File: src/rtl/mcdf_sched_pkg.sv
// rtl/mcdf_sched_pkg.sv - shared constants, state type and length decode for the MCDF scheduler
// Contents: CH_NUM, PRIO_W, PKGSEL_W, CNT_W, ID_W, state_t, pkglen_decode().
package mcdf_sched_pkg;

  localparam int CH_NUM   = 3;
  localparam int PRIO_W   = 2;
  localparam int PKGSEL_W = 3;
  localparam int CNT_W    = 6;
  localparam int ID_W     = 2;

  typedef enum logic [1:0] {
    IDLE = 2'd0,
    ARB  = 2'd1,
    XFER = 2'd2
  } state_t;

  // Beats per packet for a length select; every select above 3 saturates at 32.
  function automatic logic [CNT_W-1:0] pkglen_decode(input logic [PKGSEL_W-1:0] sel);
    logic [CNT_W-1:0] beats;
    case (sel)
      3'd0:    beats = 6'd4;
      3'd1:    beats = 6'd8;
      3'd2:    beats = 6'd16;
      default: beats = 6'd32;
    endcase
    return beats;
  endfunction

endpackage

File: src/rtl/mcdf_prio_rr_pick.sv
// rtl/mcdf_prio_rr_pick.sv - combinational priority picker with round-robin tie-break
// Ports: req (requesting channels), prio (per-channel priority, 0 = highest),
//        last_winner (previous grant; search starts one past it),
//        winner (picked channel id), win (at least one channel requested).
module mcdf_prio_rr_pick
  import mcdf_sched_pkg::*;
(
  input  logic [CH_NUM-1:0]             req,
  input  logic [CH_NUM-1:0][PRIO_W-1:0] prio,
  input  logic [ID_W-1:0]               last_winner,
  output logic [ID_W-1:0]               winner,
  output logic                          win
);

  logic [PRIO_W-1:0] best_prio;
  logic [2:0]        idx;

  // Walk channels in RR order; a later channel only displaces the current
  // pick with a strictly better priority, so equal priorities keep RR order.
  always_comb begin
    winner    = '0;
    win       = 1'b0;
    best_prio = '1;
    idx       = '0;
    for (int k = 1; k <= CH_NUM; k++) begin
      idx = {1'b0, last_winner} + 3'(k);
      if (idx >= 3'(CH_NUM)) idx = idx - 3'(CH_NUM);
      if (req[idx[1:0]] && (!win || (prio[idx[1:0]] < best_prio))) begin
        win       = 1'b1;
        winner    = idx[1:0];
        best_prio = prio[idx[1:0]];
      end
    end
  end

endmodule

File: src/rtl/mcdf_wrr_sched.sv
// rtl/mcdf_wrr_sched.sv - packet-level priority/RR scheduler between slave FIFOs and formatter
// Optional feature macro: STARVE_GUARD_EN (per-channel age counters force a grant).
// Ports: clk_i, rstn_i (async active-low); slv_prio_i/slv_pkglen_i per-channel config;
//        slv_req_i/slv_val_i/slv_data_i from channel FIFOs, a2s_ack_o pops them;
//        f2a_id_req_i/f2a_ack_i from formatter; a2f_val_o/a2f_id_o/a2f_data_o/
//        a2f_pkglen_sel_o to formatter; busy_o while a packet is in flight.
module mcdf_wrr_sched
  import mcdf_sched_pkg::*;
#(
  parameter int DATA_W = 32
`ifdef STARVE_GUARD_EN
  , parameter int AGE_MAX = 4
`endif
) (
  input  logic                          clk_i,
  input  logic                          rstn_i,
  input  logic [CH_NUM-1:0][PRIO_W-1:0] slv_prio_i,
  input  logic [CH_NUM-1:0][PKGSEL_W-1:0] slv_pkglen_i,
  input  logic [CH_NUM-1:0]             slv_req_i,
  input  logic [CH_NUM-1:0]             slv_val_i,
  input  logic [CH_NUM-1:0][DATA_W-1:0] slv_data_i,
  output logic [CH_NUM-1:0]             a2s_ack_o,
  input  logic                          f2a_id_req_i,
  input  logic                          f2a_ack_i,
  output logic                          a2f_val_o,
  output logic [ID_W-1:0]               a2f_id_o,
  output logic [DATA_W-1:0]             a2f_data_o,
  output logic [PKGSEL_W-1:0]           a2f_pkglen_sel_o,
  output logic                          busy_o
);

  state_t                        state, state_nxt;
  logic [ID_W-1:0]               id_q, last_q;
  logic [PKGSEL_W-1:0]           sel_q;
  logic [CNT_W-1:0]              tgt_q, cnt_q;
  logic [CH_NUM-1:0][PRIO_W-1:0] eff_prio;
  logic [ID_W-1:0]               pick_id;
  logic                          pick_win;
  logic                          grant;
  logic                          beat_acc;
  logic                          last_beat;

`ifdef STARVE_GUARD_EN
  logic [CH_NUM-1:0][2:0] age_q;

  // An aged channel competes as top priority; RR still orders aged peers.
  always_comb begin
    eff_prio = slv_prio_i;
    for (int i = 0; i < CH_NUM; i++) begin
      if (int'(age_q[i]) >= AGE_MAX) eff_prio[i] = '0;
    end
  end

  always_ff @(posedge clk_i or negedge rstn_i) begin
    if (!rstn_i) begin
      age_q <= '0;
    end else if (grant) begin
      for (int i = 0; i < CH_NUM; i++) begin
        if (ID_W'(i) == pick_id)             age_q[i] <= '0;
        else if (slv_req_i[i] && age_q[i] != 3'd7) age_q[i] <= age_q[i] + 3'd1;
      end
    end
  end
`else
  assign eff_prio = slv_prio_i;
`endif

  mcdf_prio_rr_pick u_pick (
    .req         (slv_req_i),
    .prio        (eff_prio),
    .last_winner (last_q),
    .winner      (pick_id),
    .win         (pick_win)
  );

  assign grant     = (state == ARB) && pick_win;
  assign beat_acc  = (state == XFER) && slv_val_i[id_q] && f2a_ack_i;
  assign last_beat = beat_acc && (cnt_q == tgt_q - 6'd1);

  always_comb begin
    state_nxt = state;
    case (state)
      IDLE:    if (f2a_id_req_i) state_nxt = ARB;
      ARB:     if (pick_win)     state_nxt = XFER;
      XFER:    if (last_beat)    state_nxt = IDLE;
      default: state_nxt = IDLE;
    endcase
  end

  always_comb begin
    a2f_val_o  = 1'b0;
    a2f_data_o = '0;
    a2s_ack_o  = '0;
    busy_o     = 1'b0;
    if (state == XFER) begin
      a2f_val_o       = slv_val_i[id_q];
      a2f_data_o      = slv_data_i[id_q];
      a2s_ack_o[id_q] = beat_acc;
      busy_o          = 1'b1;
    end
  end

  assign a2f_id_o         = id_q;
  assign a2f_pkglen_sel_o = sel_q;

  always_ff @(posedge clk_i or negedge rstn_i) begin
    if (!rstn_i) begin
      state  <= IDLE;
      id_q   <= '0;
      sel_q  <= '0;
      tgt_q  <= '0;
      cnt_q  <= '0;
      last_q <= 2'd2;
    end else begin
      state <= state_nxt;
      if (grant) begin
        // Config is sampled here only; later changes wait for the next ARB.
        id_q  <= pick_id;
        sel_q <= slv_pkglen_i[pick_id];
        tgt_q <= pkglen_decode(slv_pkglen_i[pick_id]);
        cnt_q <= '0;
      end else if (last_beat) begin
        cnt_q  <= '0;
        last_q <= id_q;
      end else if (beat_acc) begin
        cnt_q <= cnt_q + 6'd1;
      end
    end
  end

endmodule

File: config.mk
export PLATFORM = asap7
export DESIGN_NAME = mcdf_wrr_sched
export DESIGN_NICKNAME = d
export VERILOG_FILES = /design/src/rtl/mcdf_sched_pkg.sv /design/src/rtl/mcdf_prio_rr_pick.sv /design/src/rtl/mcdf_wrr_sched.sv
export SDC_FILE = /design/constraint.sdc
export NUM_CORES = 1
export LEC_CHECK = 0
export BUFFER_PORTS_ARGS = -buffer_cell BUFx3_ASAP7_75t_R
export CORE_UTILIZATION = 49
export CORNER = TC
export CTS_BUF_LIST = BUFx4_ASAP7_75t_R BUFx8_ASAP7_75t_R
export CTS_CLUSTER_SIZE = 14
export DETAILED_ROUTE_END_ITERATION = 6
export GPL_TIMING_DRIVEN = 0
export PLACE_DENSITY = 0.88
export SETUP_SLACK_MARGIN = 30.0
export SYNTH_ARGS = -nofsm -noshare
export SYNTH_HDL_FRONTEND = slang
export SYNTH_SLANG_ARGS = --single-unit
File: constraint.sdc
# times in ps, capacitances in fF
create_clock -name clk_i -period 478 [get_ports clk_i]
set_input_delay 71.7 -clock clk_i [delete_from_list [all_inputs] [get_ports clk_i]]
set_output_delay 71.7 -clock clk_i [all_outputs]
set_load 1 [all_outputs]
File: asap7_excerpts/config.mk
# Excerpt of asap7/config.mk
# The design's config.mk overrides what is set with ?=.
export DONT_USE_CELLS          = *x1p*_ASAP7* *xp*_ASAP7*
export DONT_USE_CELLS          += SDF* ICG*
export PLACE_DENSITY ?= 0.60
export MIN_ROUTING_LAYER       ?= M2
export MIN_CLK_ROUTING_LAYER   ?= M4
export MAX_ROUTING_LAYER       ?= M7
File: asap7_excerpts/tech.lef
# Excerpt of asap7/lef/asap7_tech_1x_201209.lef
LAYER M2
  TYPE ROUTING ;
  DIRECTION HORIZONTAL ;
  WIDTH 0.018 ;
  PITCH 0.045 0.036 ;
END M2
LAYER M3
  TYPE ROUTING ;
  DIRECTION VERTICAL ;
  PITCH 0.036 ;
  WIDTH 0.018 ;
END M3
LAYER M4
  TYPE ROUTING ;
  DIRECTION HORIZONTAL ;
  PITCH 0.048 ;
  WIDTH 0.024 ;
END M4
LAYER M5
  TYPE ROUTING ;
  DIRECTION VERTICAL ;
  PITCH 0.048 ;
  WIDTH 0.024 ;
END M5
LAYER M6
  TYPE ROUTING ;
  DIRECTION HORIZONTAL ;
  PITCH 0.064 ;
  WIDTH 0.032 ;
END M6
LAYER M7
  TYPE ROUTING ;
  DIRECTION VERTICAL ;
  PITCH 0.064 ;
  WIDTH 0.032 ;
  TYPE ROUTING ;
  DIRECTION VERTICAL ;
END M7
# Excerpt of asap7/lef/asap7sc7p5t_28_R_1x_220121a.lef
SITE asap7sc7p5t
  CLASS CORE ;
  SIZE 0.054 BY 0.270 ;
END asap7sc7p5t
File: asap7_excerpts/setRC.tcl
# Excerpt of asap7/setRC.tcl
# Resistance in kohm and capacitance in fF, per um of wire. Final timing uses extracted values instead.
set_layer_rc -layer M2 -resistance 4.62311E-02 -capacitance 1.84542E-01
set_layer_rc -layer M3 -resistance 3.63251E-02 -capacitance 1.53955E-01
set_layer_rc -layer M4 -resistance 2.03083E-02 -capacitance 1.89434E-01
set_layer_rc -layer M5 -resistance 1.93005E-02 -capacitance 1.71593E-01
set_layer_rc -layer M6 -resistance 1.18619E-02 -capacitance 1.76146E-01
set_layer_rc -layer M7 -resistance 1.25311E-02 -capacitance 1.47030E-01
set_wire_rc -signal -resistance 3.23151E-02 -capacitance 1.73323E-01
set_wire_rc -clock -resistance 5.13971E-02 -capacitance 1.44549E-01
File: asap7_excerpts/cells.lib
/* Parts of the Liberty data used for synthesis and timing (excerpt, values as in the source). It
   holds, for a selection of cell families, the type with the most instances after synthesis (run
   1). It also covers part of the worst setup path after layout (run 1). Some of that path's arcs
   have their delay table, with only the index points near the path's slews and loads. Where several
   tables fit an arc's edges, the slowest sets its delay; tables that set no delay on this path are
   left out. Units and nominal conditions, the same in each file, are given once. Other cells,
   attributes and tables are omitted. */
/* asap7/lib/NLDM/asap7sc7p5t_AO_RVT_TT_nldm_211120.lib.gz */
library (asap7sc7p5t_AO_RVT_TT_nldm_211120) {
  delay_model : table_lookup;
  capacitive_load_unit (1,ff);
  leakage_power_unit : "1pW";
  time_unit : "1ps";
  voltage_unit : "1V";
  nom_temperature : 25;
  nom_voltage : 0.7;
  operating_conditions (PVT_0P7V_25C) {
    process : 1;
    temperature : 25;
    voltage : 0.7;
  }
  lu_table_template (delay_template_7x7_x1) {
    variable_1 : input_net_transition;
    variable_2 : total_output_net_capacitance;
  }
  cell (AO21x1_ASAP7_75t_R) {
    area : 0.08748;
    leakage_power () {
      value : 121.333;
    }
    pin (Y) {
      direction : output;
      function : "(A1 * A2) + (B)";
      max_capacitance : 46.08;
    }
    pin (A1) {
      direction : input;
      capacitance : 0.556025;
    }
    pin (A2) {
      direction : input;
      capacitance : 0.57002;
    }
    pin (B) {
      direction : input;
      capacitance : 0.570737;
    }
  }
  cell (AO32x1_ASAP7_75t_R) {
    area : 0.11664;
    pin (Y) {
      direction : output;
      function : "(A1 * A2 * A3) + (B1 * B2)";
      max_capacitance : 46.08;
      timing () {
        related_pin : "A3";
        timing_sense : positive_unate;
        timing_type : combinational;
        when : "(A1 * A2 * B1 * !B2)";
        cell_fall (delay_template_7x7_x1) {
          index_1 ("10, 20, 40");
          index_2 ("0.72, 1.44");
          values ( \
            "31.2542, 34.6926", \
            "33.9202, 37.3671", \
            "39.0819, 42.5311" \
          );
        }
      }
    }
    pin (A1) {
      direction : input;
      capacitance : 0.502399;
    }
    pin (A2) {
      direction : input;
      capacitance : 0.416872;
    }
    pin (A3) {
      direction : input;
      capacitance : 0.465327;
    }
    pin (B1) {
      direction : input;
      capacitance : 0.443051;
    }
    pin (B2) {
      direction : input;
      capacitance : 0.401133;
    }
  }
}
/* asap7/lib/NLDM/asap7sc7p5t_INVBUF_RVT_TT_nldm_220122.lib.gz */
library (asap7sc7p5t_INVBUF_RVT_TT_nldm_211120) {
  lu_table_template (delay_template_7x7_x1) {
    variable_1 : input_net_transition;
    variable_2 : total_output_net_capacitance;
  }
  cell (BUFx12f_ASAP7_75t_R) {
    area : 0.26244;
    pin (Y) {
      direction : output;
      function : "A";
      max_capacitance : 368.64;
      timing () {
        related_pin : "A";
        timing_sense : positive_unate;
        timing_type : combinational;
        cell_fall (delay_template_7x7_x1) {
          index_1 ("5, 10, 20");
          index_2 ("5.76, 11.52, 23.04");
          values ( \
            "16.2531, 18.6136, 22.5512", \
            "18.1214, 20.4883, 24.4453", \
            "21.6225, 23.9807, 27.9103" \
          );
        }
      }
    }
    pin (A) {
      direction : input;
      capacitance : 2.34288;
    }
  }
  cell (BUFx2_ASAP7_75t_R) {
    area : 0.0729;
    leakage_power () {
      value : 136.426;
    }
    pin (Y) {
      direction : output;
      function : "A";
      max_capacitance : 92.16;
    }
    pin (A) {
      direction : input;
      capacitance : 0.534279;
    }
  }
  cell (BUFx6f_ASAP7_75t_R) {
    area : 0.1458;
    pin (Y) {
      direction : output;
      function : "A";
      max_capacitance : 184.32;
      timing () {
        related_pin : "A";
        timing_sense : positive_unate;
        timing_type : combinational;
        cell_fall (delay_template_7x7_x1) {
          index_1 ("20, 40");
          index_2 ("5.76, 11.52");
          values ( \
            "23.4789, 27.2467", \
            "29.6023, 33.501" \
          );
        }
      }
    }
    pin (A) {
      direction : input;
      capacitance : 1.20287;
    }
  }
  cell (INVx1_ASAP7_75t_R) {
    area : 0.04374;
    leakage_power () {
      value : 51.1588;
    }
    pin (Y) {
      direction : output;
      function : "!A";
      max_capacitance : 46.08;
    }
    pin (A) {
      direction : input;
      capacitance : 0.619928;
    }
  }
}
/* asap7/lib/NLDM/asap7sc7p5t_OA_RVT_TT_nldm_211120.lib.gz */
library (asap7sc7p5t_OA_RVT_TT_nldm_211120) {
  lu_table_template (delay_template_7x7_x1) {
    variable_1 : input_net_transition;
    variable_2 : total_output_net_capacitance;
  }
  cell (OA211x2_ASAP7_75t_R) {
    area : 0.11664;
    pin (Y) {
      direction : output;
      function : "(A1 * B * C) + (A2 * B * C)";
      max_capacitance : 92.16;
      timing () {
        related_pin : "B";
        timing_sense : positive_unate;
        timing_type : combinational;
        when : "(A1 * !A2 * C)";
        cell_rise (delay_template_7x7_x1) {
          index_1 ("10, 20, 40");
          index_2 ("1.44, 2.88");
          values ( \
            "28.1596, 32.3016", \
            "30.5514, 34.6914", \
            "35.2752, 39.3389" \
          );
        }
      }
    }
    pin (A1) {
      direction : input;
      capacitance : 0.488092;
    }
    pin (A2) {
      direction : input;
      capacitance : 0.516908;
    }
    pin (B) {
      direction : input;
      capacitance : 0.393812;
    }
    pin (C) {
      direction : input;
      capacitance : 0.404454;
    }
  }
}
/* asap7/lib/NLDM/asap7sc7p5t_SEQ_RVT_TT_nldm_220123.lib */
library (asap7sc7p5t_SEQ_RVT_TT_nldm_220123) {
  lu_table_template (delay_template_7x7) {
    variable_1 : input_net_transition;
    variable_2 : total_output_net_capacitance;
  }
  cell (DFFASRHQNx1_ASAP7_75t_R) {
    area : 0.37908;
    pin (QN) {
      direction : output;
      function : "IQN";
      max_capacitance : 46.08;
      timing () {
        related_pin : "CLK";
        timing_sense : non_unate;
        timing_type : rising_edge;
        cell_fall (delay_template_7x7) {
          index_1 ("20, 40");
          index_2 ("0.72, 1.44");
          values ( \
            "57.3852, 63.2169", \
            "63.0432, 68.8819" \
          );
        }
      }
    }
    pin (CLK) {
      direction : input;
      capacitance : 0.462899;
    }
    pin (D) {
      direction : input;
      capacitance : 0.561679;
    }
    pin (RESETN) {
      direction : input;
      capacitance : 0.73979;
    }
    pin (SETN) {
      direction : input;
      capacitance : 1.07945;
    }
    ff (IQN,IQNN) {
      clear : "!SETN";
      clocked_on : "CLK";
      next_state : "!D";
      preset : "!RESETN";
    }
  }
}
/* asap7/lib/NLDM/asap7sc7p5t_SIMPLE_RVT_TT_nldm_211120.lib.gz */
library (asap7sc7p5t_SIMPLE_RVT_TT_nldm_211120) {
  lu_table_template (delay_template_7x7_x1) {
    variable_1 : input_net_transition;
    variable_2 : total_output_net_capacitance;
  }
  cell (AND2x2_ASAP7_75t_R) {
    area : 0.08748;
    leakage_power () {
      value : 149.786;
    }
    pin (Y) {
      direction : output;
      function : "(A * B)";
      max_capacitance : 92.16;
      timing () {
        related_pin : "B";
        timing_sense : positive_unate;
        timing_type : combinational;
        cell_fall (delay_template_7x7_x1) {
          index_1 ("5, 10, 20, 40");
          index_2 ("1.44, 2.88, 5.76");
          values ( \
            "19.0076, 22.1021, 27.4", \
            "20.6979, 23.8095, 29.1045", \
            "24.3725, 27.4639, 32.7735", \
            "30.8326, 34.0313, 39.3245" \
          );
        }
      }
    }
    pin (A) {
      direction : input;
      capacitance : 0.483326;
    }
    pin (B) {
      direction : input;
      capacitance : 0.526322;
    }
  }
  cell (OR4x1_ASAP7_75t_R) {
    area : 0.10206;
    pin (Y) {
      direction : output;
      function : "(A) + (B) + (C) + (D)";
      max_capacitance : 46.08;
      timing () {
        related_pin : "A";
        timing_sense : positive_unate;
        timing_type : combinational;
        cell_fall (delay_template_7x7_x1) {
          index_1 ("5, 10, 20");
          index_2 ("1.44, 2.88, 5.76, 11.52");
          values ( \
            "35.8419, 42.4204, 53.4668, 73.1916", \
            "36.6141, 43.2247, 54.2586, 73.9771", \
            "38.9533, 45.5377, 56.5837, 76.3293" \
          );
        }
      }
    }
    pin (A) {
      direction : input;
      capacitance : 0.596175;
    }
    pin (B) {
      direction : input;
      capacitance : 0.551855;
    }
    pin (C) {
      direction : input;
      capacitance : 0.547777;
    }
    pin (D) {
      direction : input;
      capacitance : 0.567232;
    }
  }
}
## The excerpt's cells in the synthesized netlist (run 1)

Instances and area:

| cell type | number | area (um^2) |
|---|---|---|
| AND2x2 | 91 | 7.961 |
| AO21x1 | 47 | 4.112 |
| BUFx2 | 20 | 1.458 |
| INVx1 | 20 | 0.875 |
| DFFASRHQNx1 | 19 | 7.203 |
| OA211x2 | 9 | 1.050 |
| AO32x1 | 2 | 0.233 |
| OR4x1 | 2 | 0.204 |
| BUFx6f | 1 | 0.146 |
| types not in the excerpt (33) | 153 | 18.896 |
| all cells | 364 | 42.136 |

## Worst setup path after layout (run 1), arc by arc

Loads are pin plus wire capacitance. Wire resistance can move a delay away from a plain table lookup.

- Path kind: register to register
- Clock arrival at the launching flip-flop: 51.5 ps

Arc by arc:

| cell type | arc | edges | input wire delay (ps) | input slew (ps) | fanout | load capacitance (fF) | cell delay (ps) |
|---|---|---|---|---|---|---|---|
| DFFASRHQNx1 | CLK->QN | rise->fall | 0.0 | 22.0 | 1 | 1.23 | 62.1 |
| BUFx6f | A->Y | fall->fall | 0.1 | 25.6 | 5 | 8.42 | 25.9 |
| BUFx12f | A->Y | fall->fall | 2.3 | 17.6 | 5 | 6.06 | 20.8 |
| AND2x2 | B->Y | fall->fall | 0.2 | 8.9 | 3 | 3.28 | 24.0 |
| AO211x2 | B->Y | fall->fall | 0.2 | 16.4 | 2 | 2.03 | 27.8 |
| AO221x1 | B1->Y | fall->fall | 0.3 | 13.1 | 3 | 1.92 | 34.4 |
| AO32x1 | A3->Y | fall->fall | 0.2 | 20.8 | 1 | 1.17 | 36.2 |
| AO31x2 | B->Y | fall->fall | 0.1 | 14.9 | 6 | 5.30 | 29.8 |
| AND2x2 | B->Y | fall->fall | 1.1 | 23.6 | 1 | 0.80 | 24.1 |
| OR4x1 | A->Y | fall->fall | 0.1 | 7.9 | 4 | 3.42 | 44.7 |
| AND2x2 | B->Y | fall->fall | 0.5 | 33.7 | 1 | 1.20 | 28.2 |
| OA31x2 | A3->Y | fall->fall | 0.1 | 9.6 | 3 | 2.93 | 28.4 |
| AOI21x1 | A2->Y | fall->rise | 0.3 | 18.7 | 3 | 2.28 | 20.0 |
| OA211x2 | B->Y | rise->rise | 0.1 | 32.5 | 1 | 0.59 | 31.1 |

- Data arrival time: 494.8 ps
- Data required time: 515.4 ps
- Setup slack: 20.6 ps

==> results of run 1 <==
## logic make-up (layout without fill, tap and decap cells)
logic type,Yosys count,in the layout,synth area share
adder cells (fa/ha/maj),1,1,0.00311
buffers and inverters,48,231,0.0740
other,1,19,0.00104
flip-flops,19,19,0.171
XOR/XNOR,7,7,0.0266
AND/OR/NAND/NOR,150,150,0.319
AO/OA/AOI/OAI,138,138,0.405
## placed cells by master (no fill, tap or decap), types with 3 or more instances in the layout
cell type	n
AND2x2	89
AND2x4	3
AND3x1	14
AND4x1	4
AO211x2	8
AO21x1	47
AO221x1	6
AO22x1	33
AOI211x1	3
AOI21x1	6
AOI22x1	3
BUFx2	18
BUFx3	180
BUFx4	3
BUFx6f	7
DFFASRHQNx1	19
INVx1	19
NAND2x1	14
NOR2x1	10
OA211x2	9
OA21x2	7
OAI21x1	4
OR3x1	8
TIEHIx1	19
XNOR2x2	5
## flip-flops by register name, summed over array words and instances (netlist names)
name / flops
a2f_id_o: 2
a2f_pkglen_sel_o: 3
cnt_q: 6
last_q: 2
state: 2
tgt_q: 4
## worst max-delay path by stage
stage,from,endpoint,slack (ps),cells after the start
after floorplan,last_q[0],tgt_q[2],37,12
after global placement,last_q[0],tgt_q[2],7,12
after detailed placement,last_q[0],tgt_q[2],6,12
after CTS,last_q[0],tgt_q[2],23,13
after global routing,last_q[0],tgt_q[2],11,13
final,last_q[0],tgt_q[2],21,13
## per-stage QoR
stage / setup WS, ps / instances / instance area (sq um) / power, W / utilization
detailed placement: 5.57 / 611 / 59.0 / 0.000460 / 0.696
finish: 20.6 / 633 / 61.7 / 0.000492 / 0.728
floorplan: 37.0 / 382 / 42.9 / 0.000352 / -
CTS: 23.2 / 629 / 61.0 / 0.000490 / 0.720
global placement: 7.36 / 611 / 59.0 / 0.000455 / 0.696
global route: 10.9 / 633 / 61.7 / 0.000512 / 0.728
## final cells by class
type / count / area, sq um
Inverter: 21 / 0.962
Tie cell: 19 / 0.831
Buffer: 27 / 2.51
Tap cell: 68 / 1.98
Clock inverter: 1 / 0.0583
Fill cell: 482 / 23.1
Sequential cell: 19 / 7.20
Timing Repair Buffer: 179 / 15.8
Multi-Input combinational cell: 296 / 32.0
Clock buffer: 3 / 0.306
## where the power goes
group / internal, W / switching, W
logic: 0.000226 / 0.000162
clock network: 0.0000119 / 0.0000147
registers: 0.0000628 / 0.0000147
total: 0.000301 / 0.000191
## layer usage
metal / vias to the layer above / GRT usage
M1: 1685 / -
M2: 2201 / 0.255
M6: 0 / 0
M5: 0 / 0.0372
M3: 339 / 0.245
M7: - / 0
M4: 77 / 0.0271
## what timing repair did
item,CTS,global route
gates resized for setup,9,8
setup endpoints to repair,5,6
cloned,1,1
pin swaps,19,16
hold buffers,0,0
setup buffers,13,3
==> run metrics, run 1 <==
most common library cells after synthesis AND2x2 (91), AO21x1 (47), AO22x1 (33); final hold violation count 0; Worst setup SP type flop; Data arrival, critical path 495 ps; clock buffer depth 2; synth warn 1; slowest stage cell, crit path DFFASRHQNx1; #FFs+latches synth 19; slowest cell delay on critical path 62 ps; grt ovf 0; slew margin rel. 0.792; Avg Inst Size Synth 0.116 sq um; synth unique cells 42; hold_ws 15.2 ps; M2 WL 401 um; CTS clock-pin slew for the worst setup and hold paths 22 ps; register area share after synthesis 0.171; CP cell instances BUFx6f > BUFx12f > AND2x2 > AO211x2 > AO221x1 > AO32x1 > AO31x2 > AND2x2 > OR4x1 > AND2x2 > OA31x2 > AOI21x1 > OA211x2; Max Clk Rate 2.19 GHz; Total Neg Setup Slack 0 ps; die area 127 sq um; delay-heaviest family, CP compound AO/OA/AOI/OAI gates; synthesis-to-finish area growth 46.4%; port bufs 161; max layer used M5; # IOs 163; Peak supply drop 2.52 mV; leakage power 60.1 nW; commonest register cell after synthesis DFFASRHQNx1; Mapped Cells 364; number of DRC markers in iteration 0 75; Critical R2R Capture tgt_q[2]; Max Transition Viols Final 0; routed len/inst 1.99 um; share of the synthesized area in the top cell type 0.189; number of global-route vias before repair 4,135; Die H 11.3 um; GRT Total Usage 0.117; period utilisation layout 0.957; share of layout cells above drive strength 1 0.612; top cell type by total area after synthesis AND2x2; drt first pass iters 4; Final ANT Viol Nets 0; final setup fails 0; launching point of the worst reg2reg path last_q[0]; Power Density 7980 nW/um^2; drt drc 0; TritonCTS clock tree done; CP endpoint kind flop; n_diodes 0; nets@finish 687; path depth of the worst reg2reg path 13; clk sinks 19; Rows 34; min Tclk post-route 457 ps; Worst-Skew Late Latency 52 ps; H-tree levels 1; Chip Width 11.3 um; status finished, final reports clean; Num CTS Buffers 3; M3 routed WL 607 um; WP data required 515 ps; pin count of the biggest net entering global routing 20; vias per std cell 6.80; Clock Tree Root BUFx4; HP Class in -> async; maxcap violations 0; crit path max fanout 6; Slew @ Worst Pin 66.7 ps; Final Wtd Congestion 0.563; CP dominant cell by count AND2x2; area of the core 84.8 sq um; Worst Clk Skew 3.22 ps; largest cells by area after synthesis AND2x2 (19%), DFFASRHQNx1 (17%), AO22x1 (10%); most common cell in the synthesized netlist AND2x2; reg2reg setup slack 21 ps; Buf/Inv on CP 2; Routed WL 1.26 mm; critical path class reg -> reg; Post-Syn Area 42.1 sq um; first-pass GRT wire length 1.94 mm; via count 4,302; Initial Util 0.497; Post-synth ARST share 1.00; RSZ-0062 raised after global routing yes; M4 wire length 184 um; Detail Placement HPWL 1.02 mm
Power figures use the tool's default switching activity.
==> run 2: changes to the inputs <==
CORE_MARGIN = 2   (was not set)
clock period = 490 ps   (was 478 ps; I/O delays follow)
==> run 2 against run 1 <==
Net effect:
- first-iteration DRC count down 2.7%
- final cell count down 1.9%
- non-clock buffer count down 10
- combinational power down 2%
- maximum frequency up 0.14%
- global-route usage down 2.1 points
- sequential power down 2%
- clock skew down 0.52 ps
- worst setup slack better by 13 ps
- count of clock-buffer cells in the layout unchanged
- final area down 1.7%
- utilization up 1.4 points
- critical path type unchanged
==> run metrics, run 2 (synthesis gave the netlist of run 1 again) <==
vias per std cell 7.11; clock buffer depth 2; number of global-route vias before repair 4,088; routed len/inst 2.37 um; number of DRC markers in iteration 0 73; clock power share 0.057; Detail Placement HPWL 1.23 mm; Internal 0.000293 W; Clock Tree Root BUFx4; # IOs 163; port bufs 161; Peak supply drop 2.34 mV; max reg flops 6; crit path max fanout 6; Max Transition Viols Final 0; Num CTS Buffers 3; Final ANT Viol Nets 0; Setup WS pre-CTS 22.1 ps; WP data required 540 ps; CTS Hold Bufs 0; via count 4,414; TritonCTS clock tree done; CP endpoint kind flop; Worst-Skew Late Latency 53 ps; Worst setup SP type flop; die area 176 sq um; area of the core 81.8 sq um; RSZ-0062 raised after global routing yes; Sequential Power Share 0.156; Max Clk Rate 2.19 GHz; slowest stage cell, crit path DFFASRHQNx1; maxcap violations 0; Biggest register cnt_q; Power Density 8010 nW/um^2; critical path class reg -> reg; Logic pwr share 0.787; slowest cell delay on critical path 61 ps; clk sinks 19; nets@finish 677; first-pass GRT wire length 2.20 mm; delay-heaviest family, CP compound AO/OA/AOI/OAI gates; Initial Util 0.515; design area 60.6 sq um; CP cell instances BUFx6f > BUFx12f > AND2x2 > AO211x2 > AND4x1 > AO221x1 > AO32x1 > AO221x1 > AND4x2 > AND2x2 > OA31x2 > AOI21x1 > OA211x2; n_diodes 0; Die H 13.3 um; commonest non-fill, non-tap cell in the layout BUFx3; HP Class in -> async; grt ovf 0; Sw Ratio 0.398; period utilisation layout 0.932; leakage power 57.6 nW; final setup fails 0; Worst Setup Slack, final 33.2 ps; drt drc 0; Data arrival, critical path 507 ps; H-tree levels 1; share of layout cells above drive strength 1 0.607; CTS clock-pin slew for the worst setup and hold paths 23 ps; slew margin rel. 0.782; min Tclk post-route 457 ps; pin count of the biggest net entering global routing 20; Psw 0.000193 W; Total Power 0.000486 W; Routed WL 1.47 mm; Final Wtd Congestion 0.560; placed cell area 58.9 sq um; final hold violation count 0; synthesis-to-finish area growth 43.9%; most frequent cells in the layout BUFx3 (170), AND2x2 (90), AO21x1 (47), AO22x1 (33); status finished, final reports clean; Worst Clk Skew 2.70 ps; Chip Width 13.3 um; GRT Total Usage 0.0960; Rows 33; Total Neg Setup Slack 0 ps; Buf/Inv on CP 2; Slew @ Worst Pin 69.9 ps; drt first pass iters 4
==> run 2: cell types whose count changed in the layout (fill, tap and decap cells not counted), sizes merged <==
cell,before,now
BUF,209,199
==> run 2: path summary, 6_finish.rpt <==
| check | startpoint | endpoint | slack [ps] | cells past startpoint |
|---|---|---|---|---|
| min in group clk_i | f2a_id_req_i | state[0] | 55 | 3 |
| worst max-delay path | last_q[0] | tgt_q[2] | 33 | 13 |
| worst min-delay path | rstn_i | a2f_pkglen_sel_o[1] | 17 | 1 |
| max in group asynchronous | rstn_i | last_q[1] | 432 | 1 |
| worst min register to register | tgt_q[5] | tgt_q[5] | 61 | 1 |
| worst max register to register | last_q[0] | tgt_q[2] | 33 | 13 |
==> run 2: final cells by class <==
class,count,area (sq um)
multi-input cells,296,32.0
flip-flops and latches,19,7.20
clock inverters,1,0.0875
well taps,66,1.92
fillers,440,21.2
repair buffers,169,14.9
plain buffers,27,2.46
clock buffers,3,0.306
inverters,21,0.948
tie cells,19,0.831
==> run 2: per-stage QoR <==
step,hold WS (ps),instances,utilization
5_1_grt,18.2,621,0.741
4_1_cts,18.8,618,0.733
6_report,17.5,621,0.741
3_3_place_gp,60.7,609,0.720
2_1_floorplan,46.8,382,-
3_5_place_dp,61.3,609,0.720
==> run 2: what timing repair did <==
action | in CTS | in global routing
endpoints found under the setup margin | 3 | 4
pin swaps | 2 | 14
resized for setup | 4 | 9
cloned | 1 | 0
setup buffers | 4 | 3
==> run 2: power groups by stage <==
stage                     clock network, W  logic (W)  registers, W
after floorplan                          0   0.000269     0.0000746
after global placement                   0   0.000373     0.0000763
after detailed placement                 0   0.000379     0.0000769
after CTS                        0.0000276   0.000381     0.0000756
after global routing             0.0000293   0.000401     0.0000766
final                            0.0000278   0.000382     0.0000758
==> run 2: layer usage <==
layer | share of wire | global-route usage | vias up | wire (um)
M1 | - | - | 1665 | -
M2 | 0.28 | 0.177 | 2224 | 414
M3 | 0.47 | 0.198 | 381 | 692
M4 | 0.14 | 0.0406 | 144 | 212
M5 | 0.10 | 0.0531 | 0 | 153
M6 | 0 | 0 | 0 | 0
M7 | 0 | 0 | - | 0
==> run 3: changes to the inputs <==
--- a/config.mk
+++ b/config.mk
@@ -11,3 +11,2 @@
 export CORNER = TC
-export CTS_BUF_LIST = BUFx4_ASAP7_75t_R BUFx8_ASAP7_75t_R
 export CTS_CLUSTER_SIZE = 14
==> constraint.sdc (replaced) <==
# times in ps, capacitances in fF
create_clock -name clk_i -period 490 [get_ports clk_i]
set_input_delay 24.5 -clock clk_i [delete_from_list [all_inputs] [get_ports clk_i]]
set_output_delay 24.5 -clock clk_i [all_outputs]
set_load 1 [all_outputs]
==> run 3 against run 2 <==
Net effect:
- combinational power about the same
- sequential power is essentially flat
- power down 1.1%
- die area unchanged
- first-iteration DRC count grew 44%
- critical path type unchanged
- largest cell class unchanged
- largest power group unchanged
- highest routed layer unchanged
==> run metrics, run 3 (synthesis gave the netlist of run 1 again) <==
Total Power 0.000481 W; Critical R2R Capture tgt_q[2]; Clock Tree Root BUFx2; via count 4,385; Max Transition Viols Final 0; reg2reg setup slack 32 ps; nets@finish 679; Die H 13.3 um; Worst-Skew Late Latency 48 ps; Routed WL 1.46 mm; max reg flops 6; port bufs 161; Power Density 7920 nW/um^2; share of layout cells above drive strength 1 0.609; # IOs 163; status finished, final reports clean; Logic pwr share 0.795; die area 176 sq um; Worst Setup Slack, final 32.3 ps; Final ANT Viol Nets 0; GRT Total Usage 0.0953; Num CTS Buffers 3; Slew @ Worst Pin 83.8 ps; slew margin rel. 0.738; clock power share 0.047; RSZ-0062 raised after global routing yes; Worst Clk Skew 4.41 ps; CP startpoint last_q[0]; vias per std cell 7.04; number of global-route vias before repair 4,094; launching point of the worst reg2reg path last_q[0]; grt ovf 0; Setup WS pre-CTS 22.1 ps; Peak supply drop 2.47 mV; H-tree levels 1; n_diodes 0; first-pass GRT wire length 2.18 mm; CP endpoint kind flop; Internal 0.000288 W; CTS clock-pin slew for the worst setup and hold paths 36 ps; drt drc 0; crit path max fanout 6; Max Clk Rate 2.18 GHz; clk sinks 19; HP Class in -> reg; Final Wtd Congestion 0.560; Total Neg Setup Slack 0 ps; clock buffer depth 2; commonest non-fill, non-tap cell in the layout BUFx3; drt first pass iters 4; routed len/inst 2.34 um; Psw 0.000193 W; final setup fails 0; Data arrival, critical path 506 ps; Worst setup SP type flop; TritonCTS clock tree done; WP data required 539 ps; area of the core 81.8 sq um; Chip Width 13.3 um; maxcap violations 0; Detail Placement HPWL 1.23 mm; path depth of the worst reg2reg path 13; Sequential Power Share 0.157; Sw Ratio 0.401; min Tclk post-route 458 ps; synthesis-to-finish area growth 44.0%; Biggest register cnt_q; pin count of the biggest net entering global routing 20; most frequent cells in the layout BUFx3 (170), AND2x2 (90), AO21x1 (47), AO22x1 (33), BUFx2 (24); number of DRC markers in iteration 0 105; critical path class reg -> reg; Rows 33; leakage power 57.6 nW; Setup crit end tgt_q[2]; Initial Util 0.515; period utilisation layout 0.934; final hold violation count 0
## run 3: cell types whose count changed in the layout (fill, tap and decap cells not counted), sizes merged
cell,before,now
BUF,199,201
## run 3: timing repair
action | in CTS | in global routing
hold buffers | 2 | 0
gates resized for setup | 4 | 9
setup buffers | 4 | 3
endpoints found under the hold margin | 19 | 0
gates cloned | 1 | 0
endpoints found under the setup margin | 3 | 4
pin swaps | 2 | 14
## run 3: worst min-delay path by stage
stage,startpoint,to,slack (ps),cells past startpoint
after global routing,f2a_id_req_i,state[0],2,3
after floorplan,rstn_i,last_q[1],-2,0
after detailed placement,rstn_i,a2f_pkglen_sel_o[1],30,1
after CTS,f2a_id_req_i,state[0],5,3
final,f2a_id_req_i,state[0],5,3
after global placement,rstn_i,a2f_pkglen_sel_o[0],30,1
## run 3: worst max-delay path: stages (launching register included)
cell	delay, ps
DFFASRHQNx1	64
BUFx6f	24
BUFx12f	20
AND2x2	24
AO211x2	32
AND4x1	33
AO221x1	33
AO32x1	35
AO221x1	30
AND4x2	44
AND2x2	25
OA31x2	31
AOI21x1	18
OA211x2	42
## run 3: per-stage QoR
step                      cell area, sq um  cells  utilization  hold WS [ps]
after floorplan                       42.9    382            -         -2.17
after global placement                58.9    609        0.720          30.4
after detailed placement              58.9    609        0.720          30.3
after CTS                             60.0    620        0.733          4.85
after global routing                  60.7    623        0.742          1.90
final                                 60.7    623        0.742          5.35
## run 3: power groups by stage
stage | Clock (W) | Sequential, W | Combinational, W
finish | 0.0000228 | 0.0000756 | 0.000382
floorplan | 0 | 0.0000746 | 0.000269
CTS | 0.0000229 | 0.0000754 | 0.000381
global placement | 0 | 0.0000763 | 0.000373
detailed placement | 0 | 0.0000769 | 0.000379
global route | 0.0000247 | 0.0000764 | 0.000400
## run 3: layer usage
metal | up-vias | track usage | wire [um]
M1 | 1669 | - | -
M2 | 2218 | 0.176 | 416
M3 | 366 | 0.195 | 686
M4 | 132 | 0.0428 | 205
M5 | 0 | 0.0515 | 150
M6 | 0 | 0 | 0
M7 | - | 0 | 0
## run 3: cell type report
cell class | count | area, sq um
fill | 438 | 21.1
multi-input combinational | 296 | 32.0
buffer | 27 | 2.46
inverter | 21 | 0.948
timing repair buffer | 171 | 15.0
sequential | 19 | 7.20
tie | 19 | 0.831
tap | 66 | 1.92
clock inverter | 1 | 0.0875
clock buffer | 3 | 0.219
